### config.mk
export PLATFORM = asap7
export DESIGN_NAME = snn_input_mem_flat
export DESIGN_NICKNAME = d
export VERILOG_FILES = /design/src/rtl/snn_input_mem_if.sv /design/src/rtl/snn_input_mem.sv /design/src/flat_wrapper.sv
export SDC_FILE = /design/constraint.sdc
export NUM_CORES = 2
export LEC_CHECK = 0
export BUFFER_PORTS_ARGS = -buffer_cell BUFx2_ASAP7_75t_R
export CORE_ASPECT_RATIO = 0.7
export CORE_MARGIN = 1.5
export CORE_UTILIZATION = 45
export CORNER = TC
export DETAILED_ROUTE_END_ITERATION = 10
export PLACE_DENSITY = 0.71
export SETUP_SLACK_MARGIN = 15.0
export SYNTH_ARGS = -nofsm -noshare
export SYNTH_HDL_FRONTEND = slang
export SYNTH_SLANG_ARGS = --single-unit
### constraint.sdc
# times in ps, capacitances in fF
create_clock -name clk -period 1410 [get_ports clk]
set_input_delay 282 -clock clk [delete_from_list [all_inputs] [get_ports clk]]
set_output_delay 282 -clock clk [all_outputs]
set_load 1 [all_outputs]
### src/rtl/snn_input_mem_if.sv
// snn_input_mem_if -- handshake bundle for the SNN input storage/packetiser.
//
// Channels:
//   filt_wr_*  : filter weight writes into the block (valid/ready, addr, data)
//   ifm_wr_*   : ifmap spike-bit writes into the block (valid/ready, addr, data)
//   filt_pkt_* : filter packets out of the block (valid/ready, data)
//   ifm_pkt_*  : ifmap row packets out of the block (valid/ready, data)
//
// Handshake rule for every channel: a beat transfers on a rising clock edge
// where valid and ready are both high. A producer holding valid keeps its
// payload stable and does not drop valid until the beat transfers.
//
// slave  = the snn_input_mem side, master = the producer/consumer side.
interface snn_input_mem_if #(
  parameter int WIDTH_PKT = 32,
  parameter int WIDTH_FW  = 7
);
  logic                 filt_wr_valid;
  logic                 filt_wr_ready;
  logic [4:0]           filt_wr_addr;
  logic [WIDTH_FW-1:0]  filt_wr_data;

  logic                 ifm_wr_valid;
  logic                 ifm_wr_ready;
  logic [9:0]           ifm_wr_addr;
  logic                 ifm_wr_data;

  logic                 filt_pkt_valid;
  logic                 filt_pkt_ready;
  logic [WIDTH_PKT-1:0] filt_pkt_data;

  logic                 ifm_pkt_valid;
  logic                 ifm_pkt_ready;
  logic [WIDTH_PKT-1:0] ifm_pkt_data;

  modport slave (
    input  filt_wr_valid, filt_wr_addr, filt_wr_data,
    output filt_wr_ready,
    input  ifm_wr_valid, ifm_wr_addr, ifm_wr_data,
    output ifm_wr_ready,
    output filt_pkt_valid, filt_pkt_data,
    input  filt_pkt_ready,
    output ifm_pkt_valid, ifm_pkt_data,
    input  ifm_pkt_ready
  );

  modport master (
    output filt_wr_valid, filt_wr_addr, filt_wr_data,
    input  filt_wr_ready,
    output ifm_wr_valid, ifm_wr_addr, ifm_wr_data,
    input  ifm_wr_ready,
    input  filt_pkt_valid, filt_pkt_data,
    output filt_pkt_ready,
    input  ifm_pkt_valid, ifm_pkt_data,
    output ifm_pkt_ready
  );
endinterface

### src/rtl/snn_input_mem.sv
// snn_input_mem -- input-side storage and packetiser for the SNN conv mesh.
//
// Loads a 5x5 unsigned weight filter and a 25x25 binary ifmap through write
// handshakes. Once a map has received its full count of in-range writes, it
// streams that map out as 32-bit packets: 25 filter packets (address order)
// and 25 ifmap row packets (row order). The two paths are independent.
//
// Ports:
//   clk        : single clock
//   rst_n      : asynchronous active-low reset
//   bus        : snn_input_mem_if.slave (write and packet channels)
//   filt_state : debug, filter FSM state (0 = LOAD, 1 = SEND)
//   ifm_state  : debug, ifmap FSM state  (0 = LOAD, 1 = SEND)
//
// Filter packet : {2'b00, row[2:0], col[2:0], 11'b0, weight zero-extended to 13b}
// Ifmap packet  : {2'b01, row[4:0], row_bits[24:0]}  (bit c = column c)
module snn_input_mem #(
  parameter int WIDTH_PKT  = 32,
  parameter int WIDTH_DATA = 13,
  parameter int WIDTH_FW   = 7,
  parameter int DEPTH_F    = 5,
  parameter int DEPTH_I    = 25
) (
  input  logic              clk,
  input  logic              rst_n,
  snn_input_mem_if.slave    bus,
  output logic              filt_state,
  output logic              ifm_state
);
  localparam int NF = DEPTH_F * DEPTH_F;
  localparam int NI = DEPTH_I * DEPTH_I;
  localparam logic [4:0] F_LAST   = 5'(NF - 1);
  localparam logic [4:0] F_COUNT  = 5'(NF);
  localparam logic [2:0] FC_LAST  = 3'(DEPTH_F - 1);
  localparam logic [9:0] I_LAST   = 10'(NI - 1);
  localparam logic [9:0] I_COUNT  = 10'(NI);
  localparam logic [4:0] IR_LAST  = 5'(DEPTH_I - 1);
  localparam logic [9:0] I_SIDE   = 10'(DEPTH_I);

  typedef enum logic {ST_LOAD = 1'b0, ST_SEND = 1'b1} state_t;

  // Ready must be low while reset is held and rise on the first edge after
  // release, so write-ready is qualified by this flag.
  logic alive;

  always_ff @(posedge clk or negedge rst_n) begin
    if (!rst_n) alive <= 1'b0;
    else        alive <= 1'b1;
  end

  // ---------------------------------------------------------------- filter
  state_t              filt_st, filt_st_next;
  logic [WIDTH_FW-1:0] filt_mem [NF];
  logic [4:0]          wcnt;
  logic [4:0]          fidx;
  logic [2:0]          frow, fcol;
  logic                filt_wr_ready_c, filt_pkt_valid_c;
  logic                filt_wr_fire, filt_in_range, filt_pkt_fire;

  assign filt_wr_fire  = bus.filt_wr_valid && filt_wr_ready_c;
  assign filt_in_range = (bus.filt_wr_addr < F_COUNT);
  assign filt_pkt_fire = filt_pkt_valid_c && bus.filt_pkt_ready;

  always_ff @(posedge clk or negedge rst_n) begin
    if (!rst_n) filt_st <= ST_LOAD;
    else        filt_st <= filt_st_next;
  end

  always_comb begin
    filt_st_next     = filt_st;
    filt_wr_ready_c  = 1'b0;
    filt_pkt_valid_c = 1'b0;
    case (filt_st)
      ST_LOAD: begin
        filt_wr_ready_c = alive;
        if (filt_wr_fire && filt_in_range && (wcnt == F_LAST))
          filt_st_next = ST_SEND;
      end
      ST_SEND: begin
        filt_pkt_valid_c = 1'b1;
        if (filt_pkt_fire && (fidx == F_LAST))
          filt_st_next = ST_LOAD;
      end
      default: filt_st_next = ST_LOAD;
    endcase
  end

  // Storage, write counter and send pointer. Row/col are tracked alongside
  // the flat index so the packet header needs no divider.
  always_ff @(posedge clk or negedge rst_n) begin
    if (!rst_n) begin
      wcnt <= '0;
      fidx <= '0;
      frow <= '0;
      fcol <= '0;
      for (int i = 0; i < NF; i++) filt_mem[i] <= '0;
    end else begin
      if (filt_wr_fire && filt_in_range) begin
        filt_mem[bus.filt_wr_addr] <= bus.filt_wr_data;
        wcnt <= (wcnt == F_LAST) ? 5'd0 : wcnt + 5'd1;
      end
      if (filt_pkt_fire) begin
        if (fidx == F_LAST) begin
          fidx <= '0;
          frow <= '0;
          fcol <= '0;
        end else begin
          fidx <= fidx + 5'd1;
          if (fcol == FC_LAST) begin
            fcol <= '0;
            frow <= frow + 3'd1;
          end else begin
            fcol <= fcol + 3'd1;
          end
        end
      end
    end
  end

  assign bus.filt_wr_ready  = filt_wr_ready_c;
  assign bus.filt_pkt_valid = filt_pkt_valid_c;
  assign bus.filt_pkt_data  = filt_pkt_valid_c ?
      {2'b00, frow, fcol, {(WIDTH_PKT - 8 - WIDTH_DATA){1'b0}},
       {(WIDTH_DATA - WIDTH_FW){1'b0}}, filt_mem[fidx]} : '0;
  assign filt_state = (filt_st == ST_SEND);

  // ----------------------------------------------------------------- ifmap
  state_t             ifm_st, ifm_st_next;
  logic [DEPTH_I-1:0] ifm_rows [DEPTH_I];
  logic [9:0]         pcnt;
  logic [4:0]         irow;
  logic [4:0]         dec_row, dec_col;
  logic               ifm_wr_ready_c, ifm_pkt_valid_c;
  logic               ifm_wr_fire, ifm_in_range, ifm_pkt_fire;

  assign ifm_wr_fire  = bus.ifm_wr_valid && ifm_wr_ready_c;
  assign ifm_in_range = (bus.ifm_wr_addr < I_COUNT);
  assign ifm_pkt_fire = ifm_pkt_valid_c && bus.ifm_pkt_ready;

  // Constant divide; only meaningful when the address is in range, where
  // the quotient fits in 5 bits.
  assign dec_row = 5'(bus.ifm_wr_addr / I_SIDE);
  assign dec_col = 5'(bus.ifm_wr_addr - 10'(dec_row) * I_SIDE);

  always_ff @(posedge clk or negedge rst_n) begin
    if (!rst_n) ifm_st <= ST_LOAD;
    else        ifm_st <= ifm_st_next;
  end

  always_comb begin
    ifm_st_next     = ifm_st;
    ifm_wr_ready_c  = 1'b0;
    ifm_pkt_valid_c = 1'b0;
    case (ifm_st)
      ST_LOAD: begin
        ifm_wr_ready_c = alive;
        if (ifm_wr_fire && ifm_in_range && (pcnt == I_LAST))
          ifm_st_next = ST_SEND;
      end
      ST_SEND: begin
        ifm_pkt_valid_c = 1'b1;
        if (ifm_pkt_fire && (irow == IR_LAST))
          ifm_st_next = ST_LOAD;
      end
      default: ifm_st_next = ST_LOAD;
    endcase
  end

  // Row registers are only cleared by reset; each timestep overwrites them.
  always_ff @(posedge clk or negedge rst_n) begin
    if (!rst_n) begin
      pcnt <= '0;
      irow <= '0;
      for (int i = 0; i < DEPTH_I; i++) ifm_rows[i] <= '0;
    end else begin
      if (ifm_wr_fire && ifm_in_range) begin
        ifm_rows[dec_row][dec_col] <= bus.ifm_wr_data;
        pcnt <= (pcnt == I_LAST) ? 10'd0 : pcnt + 10'd1;
      end
      if (ifm_pkt_fire)
        irow <= (irow == IR_LAST) ? 5'd0 : irow + 5'd1;
    end
  end

  assign bus.ifm_wr_ready  = ifm_wr_ready_c;
  assign bus.ifm_pkt_valid = ifm_pkt_valid_c;
  assign bus.ifm_pkt_data  = ifm_pkt_valid_c ? {2'b01, irow, ifm_rows[irow]} : '0;
  assign ifm_state = (ifm_st == ST_SEND);

endmodule

### src/flat_wrapper.sv
// flat-port wrapper written by rule: the top's interface ports become plain ports
module snn_input_mem_flat 
#(
  parameter int WIDTH_PKT  = 32,
  parameter int WIDTH_DATA = 13,
  parameter int WIDTH_FW   = 7,
  parameter int DEPTH_F    = 5,
  parameter int DEPTH_I    = 25
)
  (clk, rst_n, filt_state, ifm_state, bus_filt_wr_valid, bus_filt_wr_addr, bus_filt_wr_data, bus_filt_wr_ready, bus_ifm_wr_valid, bus_ifm_wr_addr, bus_ifm_wr_data, bus_ifm_wr_ready, bus_filt_pkt_valid, bus_filt_pkt_data, bus_filt_pkt_ready, bus_ifm_pkt_valid, bus_ifm_pkt_data, bus_ifm_pkt_ready);
  snn_input_mem_if #(.WIDTH_PKT(WIDTH_PKT), .WIDTH_FW(WIDTH_FW)) bus_i ();
  input  logic clk;
  input  logic rst_n;
  output logic filt_state;
  output logic ifm_state;
  input wire logic [$bits(bus_i.filt_wr_valid)-1:0] bus_filt_wr_valid;
  input wire logic [$bits(bus_i.filt_wr_addr)-1:0] bus_filt_wr_addr;
  input wire logic [$bits(bus_i.filt_wr_data)-1:0] bus_filt_wr_data;
  output wire logic [$bits(bus_i.filt_wr_ready)-1:0] bus_filt_wr_ready;
  input wire logic [$bits(bus_i.ifm_wr_valid)-1:0] bus_ifm_wr_valid;
  input wire logic [$bits(bus_i.ifm_wr_addr)-1:0] bus_ifm_wr_addr;
  input wire logic [$bits(bus_i.ifm_wr_data)-1:0] bus_ifm_wr_data;
  output wire logic [$bits(bus_i.ifm_wr_ready)-1:0] bus_ifm_wr_ready;
  output wire logic [$bits(bus_i.filt_pkt_valid)-1:0] bus_filt_pkt_valid;
  output wire logic [$bits(bus_i.filt_pkt_data)-1:0] bus_filt_pkt_data;
  input wire logic [$bits(bus_i.filt_pkt_ready)-1:0] bus_filt_pkt_ready;
  output wire logic [$bits(bus_i.ifm_pkt_valid)-1:0] bus_ifm_pkt_valid;
  output wire logic [$bits(bus_i.ifm_pkt_data)-1:0] bus_ifm_pkt_data;
  input wire logic [$bits(bus_i.ifm_pkt_ready)-1:0] bus_ifm_pkt_ready;
  assign bus_i.filt_wr_valid = bus_filt_wr_valid;
  assign bus_i.filt_wr_addr = bus_filt_wr_addr;
  assign bus_i.filt_wr_data = bus_filt_wr_data;
  assign bus_filt_wr_ready = bus_i.filt_wr_ready;
  assign bus_i.ifm_wr_valid = bus_ifm_wr_valid;
  assign bus_i.ifm_wr_addr = bus_ifm_wr_addr;
  assign bus_i.ifm_wr_data = bus_ifm_wr_data;
  assign bus_ifm_wr_ready = bus_i.ifm_wr_ready;
  assign bus_filt_pkt_valid = bus_i.filt_pkt_valid;
  assign bus_filt_pkt_data = bus_i.filt_pkt_data;
  assign bus_i.filt_pkt_ready = bus_filt_pkt_ready;
  assign bus_ifm_pkt_valid = bus_i.ifm_pkt_valid;
  assign bus_ifm_pkt_data = bus_i.ifm_pkt_data;
  assign bus_i.ifm_pkt_ready = bus_ifm_pkt_ready;
  snn_input_mem #(.WIDTH_PKT(WIDTH_PKT), .WIDTH_DATA(WIDTH_DATA), .WIDTH_FW(WIDTH_FW), .DEPTH_F(DEPTH_F), .DEPTH_I(DEPTH_I)) u_core (.clk(clk), .rst_n(rst_n), .bus(bus_i), .filt_state(filt_state), .ifm_state(ifm_state));
endmodule
==> results.yml <==
outcome:
  outcome: "finished, violations left"
  violations: "max-slew violations"
timing:
  skew_ps: 9.522
  fin_crit_ps: 1239
  grt_setup_unrepaired: "no"
  slew_viol_final: 117
  setup_violations: 0
  slew_headroom: -0.3683
  tns_ps: 0
  fmax_ghz: 0.8074
  finalHoldViolCount: 0
  period_share: 0.8784
  worstMarginPinSlew_ps: 437.9
clock_tree:
  numCtsBuffers: 46
  clk_pin_slew_worst_paths_ps: 16
  cts_setup_buffers: 0
  cts.path.max_buffers: 3
  cts_resized: 0
  cts_tree: "built"
  htreeDepth: 2
  clock_latency_ps: 93
  hold_buffers: 0
  cts_root_buffer: "BUFx16f"
  cts_sinks: 834
die:
  dieArea_mm2: 0.001976
  die_x_um: 52.50
  dieHeight_um: 37.65
  core_mm2: 0.001696
  num_rows: 127
  pin_count: 99
  start_util: 0.4550
synth:
  synth_ff_type: "DFFASRHQNx1"
  synth_top_area_cell: "DFFASRHQNx1"
  synth_seq_cells: 834
  syn-cell-area_um2: 771.7
  ys_types: 46
  synthTopCellsByArea: "DFFASRHQNx1, OR4x1, AO21x1"
  syn_area_per_cell_um2: 0.1330
  ys_seq_area_frac: 0.4097
  synth_warnings: 1
  synthArstFlopShare: 1.000
  synthCells: 5801
  synth_top_area_frac: 0.4097
routing:
  drt-initial-drc-count: 2414
  drtAntennaViolNets: 0
  dr_total_vias: 63191
  wl_m2_um: 7248
  drc: 0
  wl_m3_um: 9803
  firstDrtPassIters: 6
  dr_wl_m4_um: 4665
  routed_via_density: 9.624
  avgRoutedWirePerCell_um: 3.383
  routed_wl_um: 22210
place:
  dp_hpwl_um: 13470
  io_buffer_count: 78
  place_congestion: 0.5913
worst_setup_path:
  worst-path-stages: 23
  cp_common_cell: "NAND2x1"
  worstSetupStartpoint: "bus_ifm_wr_addr[5]"
  rr_endpoint: "u_core.ifm_rows[188]"
  slowest_delay_ps: 59
  worstSetupPathType: "in -> reg"
  cp.required_ps: 1480
  reg2regPathDepth: 12
  start_kind: "input port"
  r2r_start: "u_core.ifm_state"
  arrival_ps: 1308
  crit_path_top_delay_cell: "NAND2x1"
  crit_family: "simple AND/OR/NAND/NOR gates"
  cp_num_buf_inv: 5
  crit_end: "u_core.ifm_rows[121]"
  end_kind: "flip-flop"
  regToRegSetupSlack_ps: 778
  crit_fanout: 73
  path_cells: "BUFx2 -> OR3x1 -> AND4x1 -> OR2x2 -> AO32x1 -> AOI21x1 -> OR4x1 -> AND2x2 -> OR4x1 -> AO33x2 -> AO211x2 -> NAND2x1 -> BUFx3 -> NAND2x1 -> FAx1 -> BUFx6f -> INVx3 -> NAND2x1 -> AO21x1 -> NAND2x1 -> BUFx6f -> AND4x1 -> AO21x1"
power_and_ir_drop:
  ir_worst_vdd_uv: 4317
  finalPower_mw: 3.221
  pwr_density_cell_mw_per_mm2: 3971
  leakage_nw: 610.6
flow_run:
  cap_violations: 0
layout:
  layout_common_cells: "TIEHIx1, DFFASRHQNx1, AO21x1"
  nets: 6247
  mostFrequentLayoutCell: "TIEHIx1"
  final_layout_size_suffix_gt1_frac: 0.1560
  diodes: 0
  area_growth_pct: 5.101
hold_path:
  hold_path.class: "reg -> reg"
global_route:
  grt_util_all_layers: 0.1281
  overflow: 0
  grt_max_degree: 132
  grt_pass1_wl_um: 32410
  grt_pass1_vias: 52779
## worst min-delay path by stage
stage | startpoint | to | slack [ps] | depth (start not counted)
finish | u_core.ifm_rows[293] | u_core.ifm_rows[293] | 55 | 1
global route | u_core.ifm_rows[293] | u_core.ifm_rows[293] | 57 | 1
CTS | u_core.ifm_rows[293] | u_core.ifm_rows[293] | 55 | 1
detailed placement | u_core.ifm_rows[293] | u_core.ifm_rows[293] | 56 | 1
global placement | u_core.ifm_rows[477] | u_core.ifm_rows[477] | 55 | 1
floorplan | u_core.ifm_rows[219] | u_core.ifm_rows[219] | 53 | 1
## synth_stat cells (all sizes together), types with 2 or more instances
cell       count
OA21         206
OA33           3
OA222         23
OR5           42
AND2         190
AO31           2
AOI211         8
AOI21        111
NAND3          5
AO21         502
XNOR2         14
OR3          337
DFFASRHQN    834
AO221          3
AO32          26
NOR2         295
AO211          3
INV          384
OA211        189
NOR3           2
OR4          458
XOR2           9
AND3         375
AO33           4
OA22          23
AND5         130
AND4         306
OR2           39
OAI22         23
BUF          665
OAI21        258
NAND2        324
## cells by family (layout without fill, tap and decap cells)
group / Yosys count / in the layout / synth area share
xor gates and xnor gates: 23 / 23 / 0.004780
buffers and inverters: 1049 / 643 / 0.08695
and+or+nand+nor: 2503 / 2503 / 0.3054
other: 2 / 855 / 0.0001134
adders and majority gates: 1 / 1 / 0.0002645
AOI/OAI and AO/OA: 1389 / 1389 / 0.1928
DFF: 834 / 834 / 0.4097
## where the power goes
group,internal [mW],switching [mW],total [mW]
sequential,0.618,0.0537,0.672
clock,0.360,0.264,0.624
combinational,0.550,1.37,1.93
## area by class of cell
cell class | instances | area (um2)
Sequential cell | 834 | 316.2
Clock inverter | 14 | 1.866
Timing Repair Buffer | 180 | 18.63
Multi-Input combinational cell | 3916 | 388.4
Tie cell | 855 | 37.40
Tap cell | 318 | 9.273
Clock buffer | 65 | 22.42
Inverter | 384 | 16.94
Fill cell | 8332 | 885.1
## stage by stage
stage | worst slack [ps] | utilization | instances | hold slack, ps | cell area [um2]
after global routing | 162.2 | 0.4782 | 6566 | 56.80 | 811.1
after CTS | 226.2 | 0.4774 | 6563 | 55.29 | 809.7
after detailed placement | 120.8 | 0.4631 | 6484 | 55.63 | 785.5
after global placement | 140.5 | 0.4631 | 6484 | 54.81 | 785.5
final | 171.4 | 0.4782 | 6566 | 54.86 | 811.1
after floorplan | 265.3 | - | 6654 | 53.47 | 809.0
## registers in the layout (all words and copies together), names as in the netlist, 3 cells and up
name	flops
u_core.irow	5
u_core.fcol	3
u_core.filt_mem	175
u_core.frow	3
u_core.ifm_rows	625
u_core.pcnt	10
u_core.fidx	5
u_core.wcnt	5
## layer usage
metal	up-vias	share of wire	GRT usage
M7	-	0	0
M4	436	0.21	0.05668
M1	20911	-	-
M3	7446	0.44	0.2311
M2	34371	0.33	0.3277
M5	27	0.020	0.01673
M6	0	0.0020	0.001858
Power figures use the tool's default switching activity.
